File: src/rtl/uart_pkg.sv
// Shared definitions for the UART byte receiver: FSM states, oversampling
// constants and the baud divider calculation.
package uart_pkg;

    typedef enum logic [2:0] {
        IDLE,
        START,
        DATA,
        PARITY,
        STOP,
        BREAK
    } rx_state_t;

    localparam int OVERSAMPLE   = 16;
    localparam int SAMPLE_POINT = 7;

    // Rounded divider from system clock to the 16x oversampling tick rate.
    function automatic int calc_div(input int clk_hz, input int baud);
        return (clk_hz + (OVERSAMPLE * baud) / 2) / (OVERSAMPLE * baud);
    endfunction

endpackage

File: src/rtl/uart_baud_tick.sv
// Oversampling tick generator: free-running 0..DIV-1 counter that emits a
// one-clock tick on DIV-1 and can be re-phased with clear.
module uart_baud_tick #(
    parameter int DIV = 54
) (
    input  logic clk,
    input  logic reset,
    input  logic clear,
    output logic tick
);
    localparam int CW = (DIV > 1) ? $clog2(DIV) : 1;
    localparam logic [CW-1:0] LAST = CW'(DIV - 1);

    logic [CW-1:0] cnt_reg;

    // Count up and wrap at DIV-1; clear restarts the phase from zero.
    always_ff @(posedge clk or posedge reset) begin
        if (reset) begin
            cnt_reg <= '0;
        end else if (clear || cnt_reg == LAST) begin
            cnt_reg <= '0;
        end else begin
            cnt_reg <= cnt_reg + 1'b1;
        end
    end

    // A tick coinciding with a clear would belong to the old phase, so drop it.
    assign tick = (cnt_reg == LAST) && !clear;

endmodule

File: src/rtl/uart_rx_byte.sv
// 8-bit UART receiver, LSB first, one parity bit, one stop bit, 16x
// oversampling. Define UART_RX_MAJORITY_EN to take each bit as the 2-of-3
// majority of the samples at counts 6, 7 and 8 instead of a single sample.
module uart_rx_byte
    import uart_pkg::*;
#(
    parameter int CLK_FREQ_HZ = 100_000_000,
    parameter int BAUD        = 115_200,
    parameter int PARITY_ODD  = 0
) (
    input  logic       clk,
    input  logic       reset,
    input  logic       uart_rx,
    output logic [7:0] rx_data,
    output logic       rx_ready,
    output logic       rx_parity_error,
    output logic       rx_frame_error
);
    localparam int         DIV     = calc_div(CLK_FREQ_HZ, BAUD);
    localparam logic [3:0] SP      = 4'(SAMPLE_POINT);
    localparam logic       PAR_ODD = (PARITY_ODD != 0);

    rx_state_t  state_reg, state_next;
    logic       sync1_reg, sync2_reg;
    logic       rxs;
    logic       tick;
    logic       clear_cnt;
    logic [3:0] samp_cnt_reg;
    logic [2:0] bit_idx_reg;
    logic [7:0] shreg_reg;
    logic       parity_bit_reg;
    logic       high_seen_reg;
    logic [7:0] rx_data_reg;
    logic       rx_ready_reg, rx_perr_reg, rx_ferr_reg;
    logic       decide, bit_val;
    logic       shift_en, par_cap, accept, frame_err;

    // Two-flop synchroniser; idles high so reset does not look like a start bit.
    always_ff @(posedge clk or posedge reset) begin
        if (reset) begin
            sync1_reg <= 1'b1;
            sync2_reg <= 1'b1;
        end else begin
            sync1_reg <= uart_rx;
            sync2_reg <= sync1_reg;
        end
    end
    assign rxs = sync2_reg;

    uart_baud_tick #(.DIV(DIV)) u_tick (
        .clk   (clk),
        .reset (reset),
        .clear (clear_cnt),
        .tick  (tick)
    );

    // Tick counter within a bit period; realigned to the start edge.
    always_ff @(posedge clk or posedge reset) begin
        if (reset) begin
            samp_cnt_reg <= '0;
        end else if (clear_cnt) begin
            samp_cnt_reg <= '0;
        end else if (tick) begin
            samp_cnt_reg <= samp_cnt_reg + 4'd1;
        end
    end

`ifdef UART_RX_MAJORITY_EN
    logic s6_reg, s7_reg;

    // Hold the first two of the three votes until the decision at count 8.
    always_ff @(posedge clk or posedge reset) begin
        if (reset) begin
            s6_reg <= 1'b1;
            s7_reg <= 1'b1;
        end else if (tick) begin
            if (samp_cnt_reg == SP - 4'd1) s6_reg <= rxs;
            if (samp_cnt_reg == SP)        s7_reg <= rxs;
        end
    end

    assign decide  = tick && (samp_cnt_reg == SP + 4'd1);
    assign bit_val = (s6_reg & s7_reg) | (s6_reg & rxs) | (s7_reg & rxs);
`else
    assign decide  = tick && (samp_cnt_reg == SP);
    assign bit_val = rxs;
`endif

    // FSM state register.
    always_ff @(posedge clk or posedge reset) begin
        if (reset) begin
            state_reg <= IDLE;
        end else begin
            state_reg <= state_next;
        end
    end

    // Next-state and per-bit control strobes.
    always_comb begin
        state_next = state_reg;
        clear_cnt  = 1'b0;
        shift_en   = 1'b0;
        par_cap    = 1'b0;
        accept     = 1'b0;
        frame_err  = 1'b0;
        case (state_reg)
            IDLE: begin
                if (!rxs) begin
                    clear_cnt  = 1'b1;
                    state_next = START;
                end
            end
            START: begin
                if (decide) state_next = bit_val ? IDLE : DATA;
            end
            DATA: begin
                if (decide) begin
                    shift_en = 1'b1;
                    if (bit_idx_reg == 3'd7) state_next = PARITY;
                end
            end
            PARITY: begin
                if (decide) begin
                    par_cap    = 1'b1;
                    state_next = STOP;
                end
            end
            STOP: begin
                if (decide) begin
                    if (bit_val) begin
                        accept     = 1'b1;
                        state_next = IDLE;
                    end else begin
                        frame_err  = 1'b1;
                        state_next = BREAK;
                    end
                end
            end
            BREAK: begin
                // Line must read high on two consecutive ticks to leave a break.
                if (tick && rxs && high_seen_reg) state_next = IDLE;
            end
            default: state_next = IDLE;
        endcase
    end

    // Shift register, bit index, parity capture and break high-detector.
    always_ff @(posedge clk or posedge reset) begin
        if (reset) begin
            shreg_reg      <= '0;
            bit_idx_reg    <= '0;
            parity_bit_reg <= 1'b0;
            high_seen_reg  <= 1'b0;
        end else begin
            if (shift_en) begin
                shreg_reg   <= {bit_val, shreg_reg[7:1]};
                bit_idx_reg <= bit_idx_reg + 3'd1;
            end else if (state_reg != DATA) begin
                bit_idx_reg <= '0;
            end
            if (par_cap) parity_bit_reg <= bit_val;
            if (state_reg != BREAK) begin
                high_seen_reg <= 1'b0;
            end else if (tick) begin
                high_seen_reg <= rxs;
            end
        end
    end

    // Registered outputs: data and parity flag update only on a good stop bit.
    always_ff @(posedge clk or posedge reset) begin
        if (reset) begin
            rx_data_reg  <= '0;
            rx_ready_reg <= 1'b0;
            rx_perr_reg  <= 1'b0;
            rx_ferr_reg  <= 1'b0;
        end else begin
            rx_ready_reg <= accept;
            rx_ferr_reg  <= frame_err;
            if (accept) begin
                rx_data_reg <= shreg_reg;
                rx_perr_reg <= (^shreg_reg ^ parity_bit_reg) != PAR_ODD;
            end
        end
    end

    assign rx_data         = rx_data_reg;
    assign rx_ready        = rx_ready_reg;
    assign rx_parity_error = rx_perr_reg;
    assign rx_frame_error  = rx_ferr_reg;

endmodule

File: config.mk
export PLATFORM = asap7
export DESIGN_NAME = uart_rx_byte
export DESIGN_NICKNAME = d
export VERILOG_FILES = /design/src/rtl/uart_pkg.sv /design/src/rtl/uart_baud_tick.sv /design/src/rtl/uart_rx_byte.sv
export SDC_FILE = /design/constraint.sdc
export NUM_CORES = 1
export LEC_CHECK = 0
export BUFFER_PORTS_ARGS = -buffer_cell BUFx2_ASAP7_75t_R
export CORE_MARGIN = 1
export CORE_UTILIZATION = 60
export CORNER = BC
export CTS_CLUSTER_SIZE = 10
export DETAILED_ROUTE_END_ITERATION = 10
export GPL_ROUTABILITY_DRIVEN = 0
export GPL_TIMING_DRIVEN = 0
export PLACE_DENSITY = 0.81
export SYNTH_ARGS = -nofsm -noshare
export SYNTH_HDL_FRONTEND = slang
export SYNTH_SLANG_ARGS = --single-unit
export TNS_END_PERCENT = 50
File: constraint.sdc
# times in ps, capacitances in fF
create_clock -name clk -period 428 [get_ports clk]
set_input_delay 21.4 -clock clk [delete_from_list [all_inputs] [get_ports clk]]
set_output_delay 21.4 -clock clk [all_outputs]
set_load 0.5 [all_outputs]
==> flow_summary.toml, run 1 <==
[cells_and_area]
final_core_util_pct = 73.4
design_area_um2 = 34.5
fin_cells = 300
nets = 252
area_growth_pct = 17.5
drive_above_1_share_pct = 34.0
antennaDiodeCount = 0

[critical_path]
r2r_start = "u_tick.cnt_reg[0]$_DFF_PP0_"
cp-startpoint = "u_tick.cnt_reg[0]$_DFF_PP0_"
reg2reg_slack_ps = 196
crit_type = "flip-flop to flip-flop"
cp_cell_sequence = "OR2x2 -> OR5x1 -> OR5x1 -> BUFx3 -> OA21x2 -> AOI21x1"
end_kind = "flip-flop"
critical_path.endpoint = "rx_data[5]$_DFFE_PP0P_"
cp_data_arrival_time_ps = 258
critPathMaxStageDelay_ps = 57
r2r_cells = 6
cpMostUsedCell = "OR5x1"
crit_slowest_cell = "DFFASRHQNx1"
worstPathRequired_ps = 454
r2r-end = "rx_data[5]$_DFFE_PP0P_"
worstSetupStartpointType = "flip-flop"
critical_path.max_fanout = 10

[power]
irDropWorstVdd_mv = 1.70
power_density_nw_per_um2 = 5110
p_leak_nw = 17.5
p_total_mw = 0.176

[cts]
ctsHtreeMaxLevel = 2
clk_pin_slew_ps = 26
clock_sinks = 39
post_cts.repair.setup_buffers = 0
clk_latency_ps = 39
cts_resized = 0
clock_path_buffers = 2
root_buffer = "BUFx2"
cts_buffers = 5
cts_tree = "built"

[floorplan]
core_um2 = 47.0
dieHeight_um = 9.00
row_count = 25
ios = 14
die_w_um = 9.00
die-area_um2 = 81.0
start_util_pct = 62.5

[synth]
synth_cell_type_count = 24
yosysTopAreaCellShare_pct = 50.3
synth_area_um2 = 29.4
syn_avg_cell_area_um2 = 0.156
synth_simple_gate_area_share_pct = 17.7
synth.top_cells.by_area = "DFFASRHQNx1, AOI21x1, OA21x2, XNOR2x2, INVx1"
synth_seq_cells = 39
ys_seq_area_share_pct = 50.3
yosysWarnings = 1
netlist_instances = 188
yosys.area_share.adder_pct = 0
yosys.area.top_type = "DFFASRHQNx1"
synth_compound_area_share_pct = 18.5
synth-xor-area-share_pct = 7.09
synth_comb_area_leader = "compound AO/OA/AOI/OAI gates"

[detailed_routing]
drt-initial-drc-count = 17
wl_um = 450
via_per_inst = 6.35
via_count = 1905
drc_errors = 0
antenna_left = 0
dr.pass1.iters = 2
wl_per_cell_um = 1.50

[timing]
worstMarginPinSlew_ps = 242
maxSlewHeadroom_pct = 24.3
rsz0062_at_grt = "false"
fin_hold_ws_ps = 13.8
fmaxAchievable_mhz = 4320
fin_crit_sh_pct = 54.1
fin_crit_ps = 232
timing.final.ws_setup_ps = 196
skew_ps = 3.40
setup_tns_ps = 0
finalSetupViolations = 0
slew_violations = 0
hold_violations = 0

[global_routing]
grt_pass1_vias = 1800
grt.total_usage_pct = 7.78
grt_use_m2_pct = 16.9
grt_overflow_total = 0
grt_pass1_wl_um = 793
grt_max_degree = 40
m3_usage_pct = 16.5
top_usage_layer = "M2"
use_m4_pct = 2.62

[placed_design]
io_buffers = 13
dpl.hpwl_um = 325
dp.cells = 289
place_area_um2 = 33.5
pre_cts_ws_ps = 201

[status]
status = "finished clean"

[min_path]
min_path_type = "input pin to flip-flop"

[run]
cap_violations = 0
==> layer usage <==
metal,routed length [um],part of all wire (%)
M2,155,34
M3,240,53
M4,44,9.8
M5,9,2.0
M6,0,0
M7,0,0
==> power breakdown <==
part | total [mW] | leakage, nW | internal (mW) | switching (mW)
clock | 0.0892 | 0.647 | 0.0433 | 0.0459
sequential | 0.0790 | 4.01 | 0.0789 | 0.000104
combinational | 0.00816 | 12.8 | 0.00113 | 0.00701
total | 0.176 | 17.5 | 0.123 | 0.0530
==> worst max-delay path, delay by kind of cell (launching register included) <==
family	cells	cell delay (ps)
AOI/OAI and AO/OA	2	29
DFF	1	57
buffers and inverters	1	24
and+or+nand+nor	3	106
==> cell usage after synthesis, drive strengths merged <==
cell	number
AND4	3
OR2	5
DFFASRHQN	39
AND3	10
BUF	10
INV	21
OR3	9
OA31	1
OR5	2
OAI21	6
XNOR2	9
NAND2	10
OA21	19
OR4	7
NOR2	3
TIEHI	1
OA211	3
XOR2	4
AND2	7
AOI21	19
==> what timing repair did <==
item                                    CTS  global route
endpoints found under the setup margin    0             0
hold buffers                              2             1
endpoints found under the hold margin     1             1
==> kinds of logic after synthesis <==
logic type	Yosys count
and+or+nand+nor	56
other	1
xor gates and xnor gates	13
DFF	39
buffers and inverters	31
AOI/OAI and AO/OA	48
==> cell usage in the layout, fill, tap and decap left out, types with 3 or more instances in the layout <==
cell | Yosys | routed
OAI21x1 | 6 | 6
XNOR2x2 | 9 | 9
AOI21x1 | 19 | 19
OA211x2 | 3 | 3
OA21x2 | 19 | 19
AND3x1 | 10 | 10
XOR2x2 | 4 | 4
INVx1 | 21 | 21
OR2x2 | 5 | 5
TIEHIx1 | 1 | 39
BUFx2 | 3 | 24
NAND2x1 | 10 | 10
BUFx3 | 5 | 5
AND2x2 | 7 | 7
OR3x1 | 9 | 9
OR4x1 | 7 | 7
DFFASRHQNx1 | 39 | 39
==> worst min path at each step <==
stage / start / endpoint / slack (ps) / cells after the start
5_1_grt: uart_rx / sync1_reg$_DFF_PP1_ / 12 / 4
4_1_cts: uart_rx / sync1_reg$_DFF_PP1_ / 2 / 3
6_report: uart_rx / sync1_reg$_DFF_PP1_ / 14 / 4
3_3_place_gp: uart_rx / sync1_reg$_DFF_PP1_ / 22 / 1
3_5_place_dp: uart_rx / sync1_reg$_DFF_PP1_ / 23 / 1
2_1_floorplan: uart_rx / sync1_reg$_DFF_PP1_ / 11 / 0
==> area by class of cell <==
| class | count | area (um^2) |
|---|---|---|
| inverter | 21 | 0.919 |
| multi-input combinational | 117 | 12.7 |
| clock buffer | 7 | 0.773 |
| tie | 39 | 1.71 |
| tap | 50 | 1.46 |
| clock inverter | 1 | 0.0729 |
| sequential | 39 | 14.8 |
| timing repair buffer | 16 | 1.17 |
| fill | 262 | 12.5 |
| buffer | 10 | 0.948 |
Note: power is estimated with default switching activity, not from simulation.
==> run 2, diff against run 1 <==
--- a/config.mk
+++ b/config.mk
@@ -7,13 +7,13 @@
 export LEC_CHECK = 0
 export BUFFER_PORTS_ARGS = -buffer_cell BUFx2_ASAP7_75t_R
 export CORE_MARGIN = 1
-export CORE_UTILIZATION = 60
+export CORE_UTILIZATION = 54
 export CORNER = BC
 export CTS_CLUSTER_SIZE = 10
 export DETAILED_ROUTE_END_ITERATION = 10
 export GPL_ROUTABILITY_DRIVEN = 0
 export GPL_TIMING_DRIVEN = 0
-export PLACE_DENSITY = 0.81
+export PLACE_DENSITY = 0.77
 export SYNTH_ARGS = -nofsm -noshare
 export SYNTH_HDL_FRONTEND = slang
 export SYNTH_SLANG_ARGS = --single-unit
==> constraint.sdc (replaced) <==
# times in ps, capacitances in fF
create_clock -name clk -period 200 [get_ports clk]
set_input_delay 10 -clock clk [delete_from_list [all_inputs] [get_ports clk]]
set_output_delay 10 -clock clk [all_outputs]
set_load 0.5 [all_outputs]
==> run 2 against run 1 <==
Against the previous run: the run now ends with setup timing unresolved; global-route usage decreased by 0.70 points; clock skew decreased by 0.33 ps; sequential share of layout area decreased by 2.2 points; worst setup slack got worse by 200 ps; total power increased by 100%; hold slack got worse by 10 ps; die area increased by 8.6%; sequential cell count unchanged; fmax increased by 13%; critical endpoint is now bit_idx_reg[2]$_DFFE_PP0P_; sequential power increased by 110%; register-to-register slack got worse by 200 ps.
==> flow_summary.toml, run 2 (synthesized netlist as in run 1, its figures left out) <==
[cells_and_area]
nets = 269
antennaDiodeCount = 0
design_area_um2 = 36.4
fin_cells = 321
area_growth_pct = 23.7
mostFrequentLayoutCells = "DFFASRHQNx1, TIEHIx1, BUFx2"
drive_above_1_share_pct = 38.6
final_core_util_pct = 67.9

[placed_design]
dpl.hpwl_um = 314
place_area_um2 = 33.7
pre_cts_ws_ps = -21.0
dp.cells = 293
io_buffers = 13

[global_routing]
grt_pass1_vias = 1823
grt_max_degree = 40
grt_pass1_wl_um = 809
grt_overflow_total = 0
grt.total_usage_pct = 7.08

[timing]
timing.final.ws_setup_ps = -4.84
maxSlewHeadroom_pct = 22.3
rsz0062_at_grt = "true"
finalSetupViolations = 8
setup_tns_ps = -7.96
slew_violations = 0
fin_crit_ps = 205
hold_violations = 0
worstMarginPinSlew_ps = 249
fin_hold_ws_ps = 3.66
fin_crit_sh_pct = 102
fmaxAchievable_mhz = 4880
skew_ps = 3.07

[detailed_routing]
antenna_left = 0
via_count = 1966
drt-initial-drc-count = 47
wl_m2_um = 176
via_per_inst = 6.12
wl_m4_um = 39
wl_m3_um = 240
dr.pass1.iters = 3
wl_um = 463
wl_per_cell_um = 1.44
top_layer_used = "M5"
drc_errors = 0

[floorplan]
start_util_pct = 54.9
row_count = 27
die_w_um = 9.38
dieHeight_um = 9.38
die-area_um2 = 87.9
ios = 14
core_um2 = 53.5

[critical_path]
worstSetupStartpointType = "flip-flop"
crit_type = "flip-flop to flip-flop"
reg2reg_slack_ps = -5
critical_path.max_fanout = 5
end_kind = "flip-flop"
cp_data_arrival_time_ps = 231
worstPathRequired_ps = 226

[power]
p_leak_nw = 20.6
power.net_switching_mw = 0.109
clkPwrFrac_pct = 48.2
irDropWorstVdd_mv = 2.38
p_total_mw = 0.361
seq_power_share_pct = 46.8
power_density_nw_per_um2 = 9940
power.internal_mw = 0.252
combPwrFrac_pct = 5.0
swShare_pct = 30.3

[status]
violations = "setup timing"
status = "finished with violations"

[cts]
root_buffer = "BUFx2"
clock_sinks = 39
clock_path_buffers = 2
cts_buffers = 5
clk_pin_slew_ps = 26
ctsHtreeMaxLevel = 2
cts_tree = "built"
clk_latency_ps = 39

[min_path]
min_path_type = "input pin to flip-flop"

[run]
cap_violations = 0
==> run 2: area by class of cell <==
type	instances	area [um^2]
Buffer	10	1.14
Clock buffer	8	0.744
Fill cell	292	17.2
Inverter	21	0.919
Multi-Input combinational cell	117	12.8
Sequential cell	39	14.8
Tap cell	54	1.57
Tie cell	39	1.71
Timing Repair Buffer	33	2.74
==> run 2: repair_timing <==
action                     4_1_cts  5_1_grt
gates resized for setup          2        2
setup endpoints to repair       28       24
hold buffers                     3        0
pin swaps                        7        1
hold endpoints to repair         1        0
gates cloned                     1        0
setup buffers                   14        2
==> run 2: final timing paths <==
check | start | endpoint | depth (start not counted)
min in group asynchronous | reset | rx_data[7]$_DFFE_PP0P_ | 2
max | u_tick.cnt_reg[0]$_DFF_PP0_ | bit_idx_reg[2]$_DFFE_PP0P_ | 7
max reg2reg | u_tick.cnt_reg[0]$_DFF_PP0_ | bit_idx_reg[2]$_DFFE_PP0P_ | 7
min reg2reg | sync1_reg$_DFF_PP1_ | bit_val$_DFF_PP1_ | 1
min | uart_rx | sync1_reg$_DFF_PP1_ | 4
max in group asynchronous | reset | sync1_reg$_DFF_PP1_ | 2
==> run 2: worst max-delay path: stages (launching register included) <==
cell         delay [ps]
DFFASRHQNx1          47
OR2x2                19
OR5x1                35
OR3x1                26
BUFx6f               16
BUFx12f              14
OAI21x1               8
AND4x2               26
==> run 2: power by group through the flow <==
stage	clock (mW)	sequential (mW)	combinational [mW]
after CTS	0.174	0.169	0.0177
after global routing	0.184	0.169	0.0194
final	0.174	0.169	0.0180
after floorplan	0	0.175	0.0137
after global placement	0	0.175	0.0158
after detailed placement	0	0.175	0.0158
==> run 2: metal layers <==
metal  up-vias  GRT usage [%]
M2        1109           16.2
M1         745              -
M4          10           1.88
M6           0              0
M7           -              0
M5           0           1.91
M3         102           14.5
==> run 3, diff against run 2 <==
--- a/config.mk
+++ b/config.mk
@@ -5,7 +5,7 @@
 export SDC_FILE = /design/constraint.sdc
 export NUM_CORES = 1
 export LEC_CHECK = 0
-export BUFFER_PORTS_ARGS = -buffer_cell BUFx2_ASAP7_75t_R
+export BUFFER_PORTS_ARGS = -buffer_cell BUFx4_ASAP7_75t_R
 export CORE_MARGIN = 1
 export CORE_UTILIZATION = 54
 export CORNER = BC
==> run 3 against run 2 <==
Against the previous run: clock power hardly changed; fmax hardly changed; the flow still finishes with violations (setup timing); largest cell class unchanged; wire length is 5.4% higher; count of clock-buffer cells in the layout is 2 lower; sequential power hardly changed; critical path type unchanged; total power is 0.26% lower; cell count stayed put; largest power group unchanged.
==> flow_summary.toml, run 3 (synthesized netlist as in run 1, its figures left out) <==
[critical_path]
r2r_start = "u_tick.cnt_reg[2]$_DFF_PP0_"
critical_path_depth = 6
critPathBufInv = 1
cp_cell_sequence = "OR2x2 -> OR5x1 -> BUFx2 -> OR4x1 -> XNOR2x2 -> NOR2x1"
critical_path.endpoint = "bit_idx_reg[1]$_DFFE_PP0P_"
crit_slowest_cell = "DFFASRHQNx1"
r2r_cells = 6
crit_family = "simple AND/OR/NAND/NOR gates"
critical_path.max_fanout = 10
cp-startpoint = "u_tick.cnt_reg[2]$_DFF_PP0_"
reg2reg_slack_ps = -5
r2r-end = "bit_idx_reg[1]$_DFFE_PP0P_"
crit_type = "flip-flop to flip-flop"
worstPathRequired_ps = 227
critPathMaxStageDelay_ps = 47
worstSetupStartpointType = "flip-flop"
end_kind = "flip-flop"
cp_data_arrival_time_ps = 231

[cells_and_area]
nets = 270
drive_above_1_share_pct = 38.6
area_growth_pct = 25.2
fin_cells = 321
final_core_util_pct = 68.7
antennaDiodeCount = 0
mostFrequentLayoutCells = "DFFASRHQNx1, TIEHIx1, INVx1"

[cts]
clk_pin_slew_ps = 27
cts_buffers = 5
clock_path_buffers = 2
cts_tree = "built"
clk_latency_ps = 40
ctsHtreeMaxLevel = 2
clock_sinks = 39
root_buffer = "BUFx2"

[floorplan]
die-area_um2 = 87.9
dieHeight_um = 9.38
start_util_pct = 54.9
row_count = 27
core_um2 = 53.5
die_w_um = 9.38
ios = 14

[global_routing]
grt_pass1_vias = 1833
grt_overflow_total = 0
grt_max_degree = 40
grt_pass1_wl_um = 813
grt.total_usage_pct = 7.22

[detailed_routing]
dr.pass1.iters = 3
wl_um = 488
drc_errors = 0
via_per_inst = 6.00
wl_per_cell_um = 1.52
drt-initial-drc-count = 41
antenna_left = 0
via_count = 1926

[status]
violations = "setup timing"
status = "finished with violations"

[power]
irDropWorstVdd_mv = 3.08
swShare_pct = 32.2
power.internal_mw = 0.244
p_leak_nw = 21.3
seq_power_share_pct = 46.9
clkPwrFrac_pct = 47.9
combPwrFrac_pct = 5.2
power.net_switching_mw = 0.116
power_density_nw_per_um2 = 9790

[placed_design]
pre_cts_ws_ps = -20.9
io_buffers = 13
dp.cells = 293
dpl.hpwl_um = 320

[timing]
maxSlewHeadroom_pct = 24.2
fin_crit_sh_pct = 102
worstMarginPinSlew_ps = 243
fin_crit_ps = 205
skew_ps = 3.75
finalSetupViolations = 5
rsz0062_at_grt = "true"
fmaxAchievable_mhz = 4880
timing.final.ws_setup_ps = -4.76
hold_violations = 0
slew_violations = 0
fin_hold_ws_ps = 7.83

[run]
cap_violations = 0

[min_path]
min_path_type = "input pin to flip-flop"
-- run 3: final cells by class --
| cell class | count | area, um^2 |
|---|---|---|
| flip-flops and latches | 39 | 14.8 |
| well taps | 54 | 1.57 |
| fillers | 303 | 16.7 |
| multi-input cells | 117 | 12.8 |
| clock inverters | 1 | 0.102 |
| inverters | 21 | 0.919 |
| plain buffers | 10 | 1.12 |
| clock buffers | 6 | 0.598 |
| tie cells | 39 | 1.71 |
| repair buffers | 34 | 3.24 |
-- run 3: per-stage QoR --
stage / area (um^2) / TNS (ps) / power (mW)
after floorplan: 31.2 / -88.0 / 0.188
after global placement: 34.1 / -351 / 0.191
after detailed placement: 34.1 / -370 / 0.191
after CTS: 36.4 / -26.3 / 0.360
after global routing: 36.8 / -88.6 / 0.369
final: 36.8 / -11.6 / 0.360
-- run 3: how the worst min path moves through the flow --
stage / cells past startpoint / slack, ps / to / start
detailed placement: 1 / 16 / sync1_reg$_DFF_PP1_ / uart_rx
finish: 4 / 8 / sync1_reg$_DFF_PP1_ / uart_rx
global placement: 1 / 16 / sync1_reg$_DFF_PP1_ / uart_rx
global route: 4 / 6 / sync1_reg$_DFF_PP1_ / uart_rx
floorplan: 0 / 0.03 / sync1_reg$_DFF_PP1_ / uart_rx
CTS: 4 / 7 / sync1_reg$_DFF_PP1_ / uart_rx
-- run 3: power by group through the flow --
stage	combinational (mW)	clock [mW]	sequential (mW)
6_report	0.0186	0.173	0.169
5_1_grt	0.0200	0.180	0.169
4_1_cts	0.0182	0.173	0.169
3_5_place_dp	0.0163	0	0.175
3_3_place_gp	0.0163	0	0.175
2_1_floorplan	0.0137	0	0.175
-- run 3: timing repair --
item	CTS	global route
hold buffers	3	0
gates cloned	0	1
pin swaps	5	2
setup buffers	15	2
hold endpoints to repair	1	0
resized for setup	0	4
setup endpoints to repair	28	25
-- run 3: worst reg2reg max path, stage delays in order (launching register included) --
cell,delay (ps)
DFFASRHQNx1,47
OR2x2,20
OR5x1,35
BUFx2,29
OR4x1,34
XNOR2x2,21
NOR2x1,7
-- run 3: metal layers --
metal  vias to the layer above  wire [um]  global-route usage (%)
M1                         746          -                       -
M2                        1081        182                    16.0
M3                          88        256                    14.7
M4                          11         39                    2.35
M5                           0         10                    2.21
M6                           0          0                       0
M7                           -          0                       0
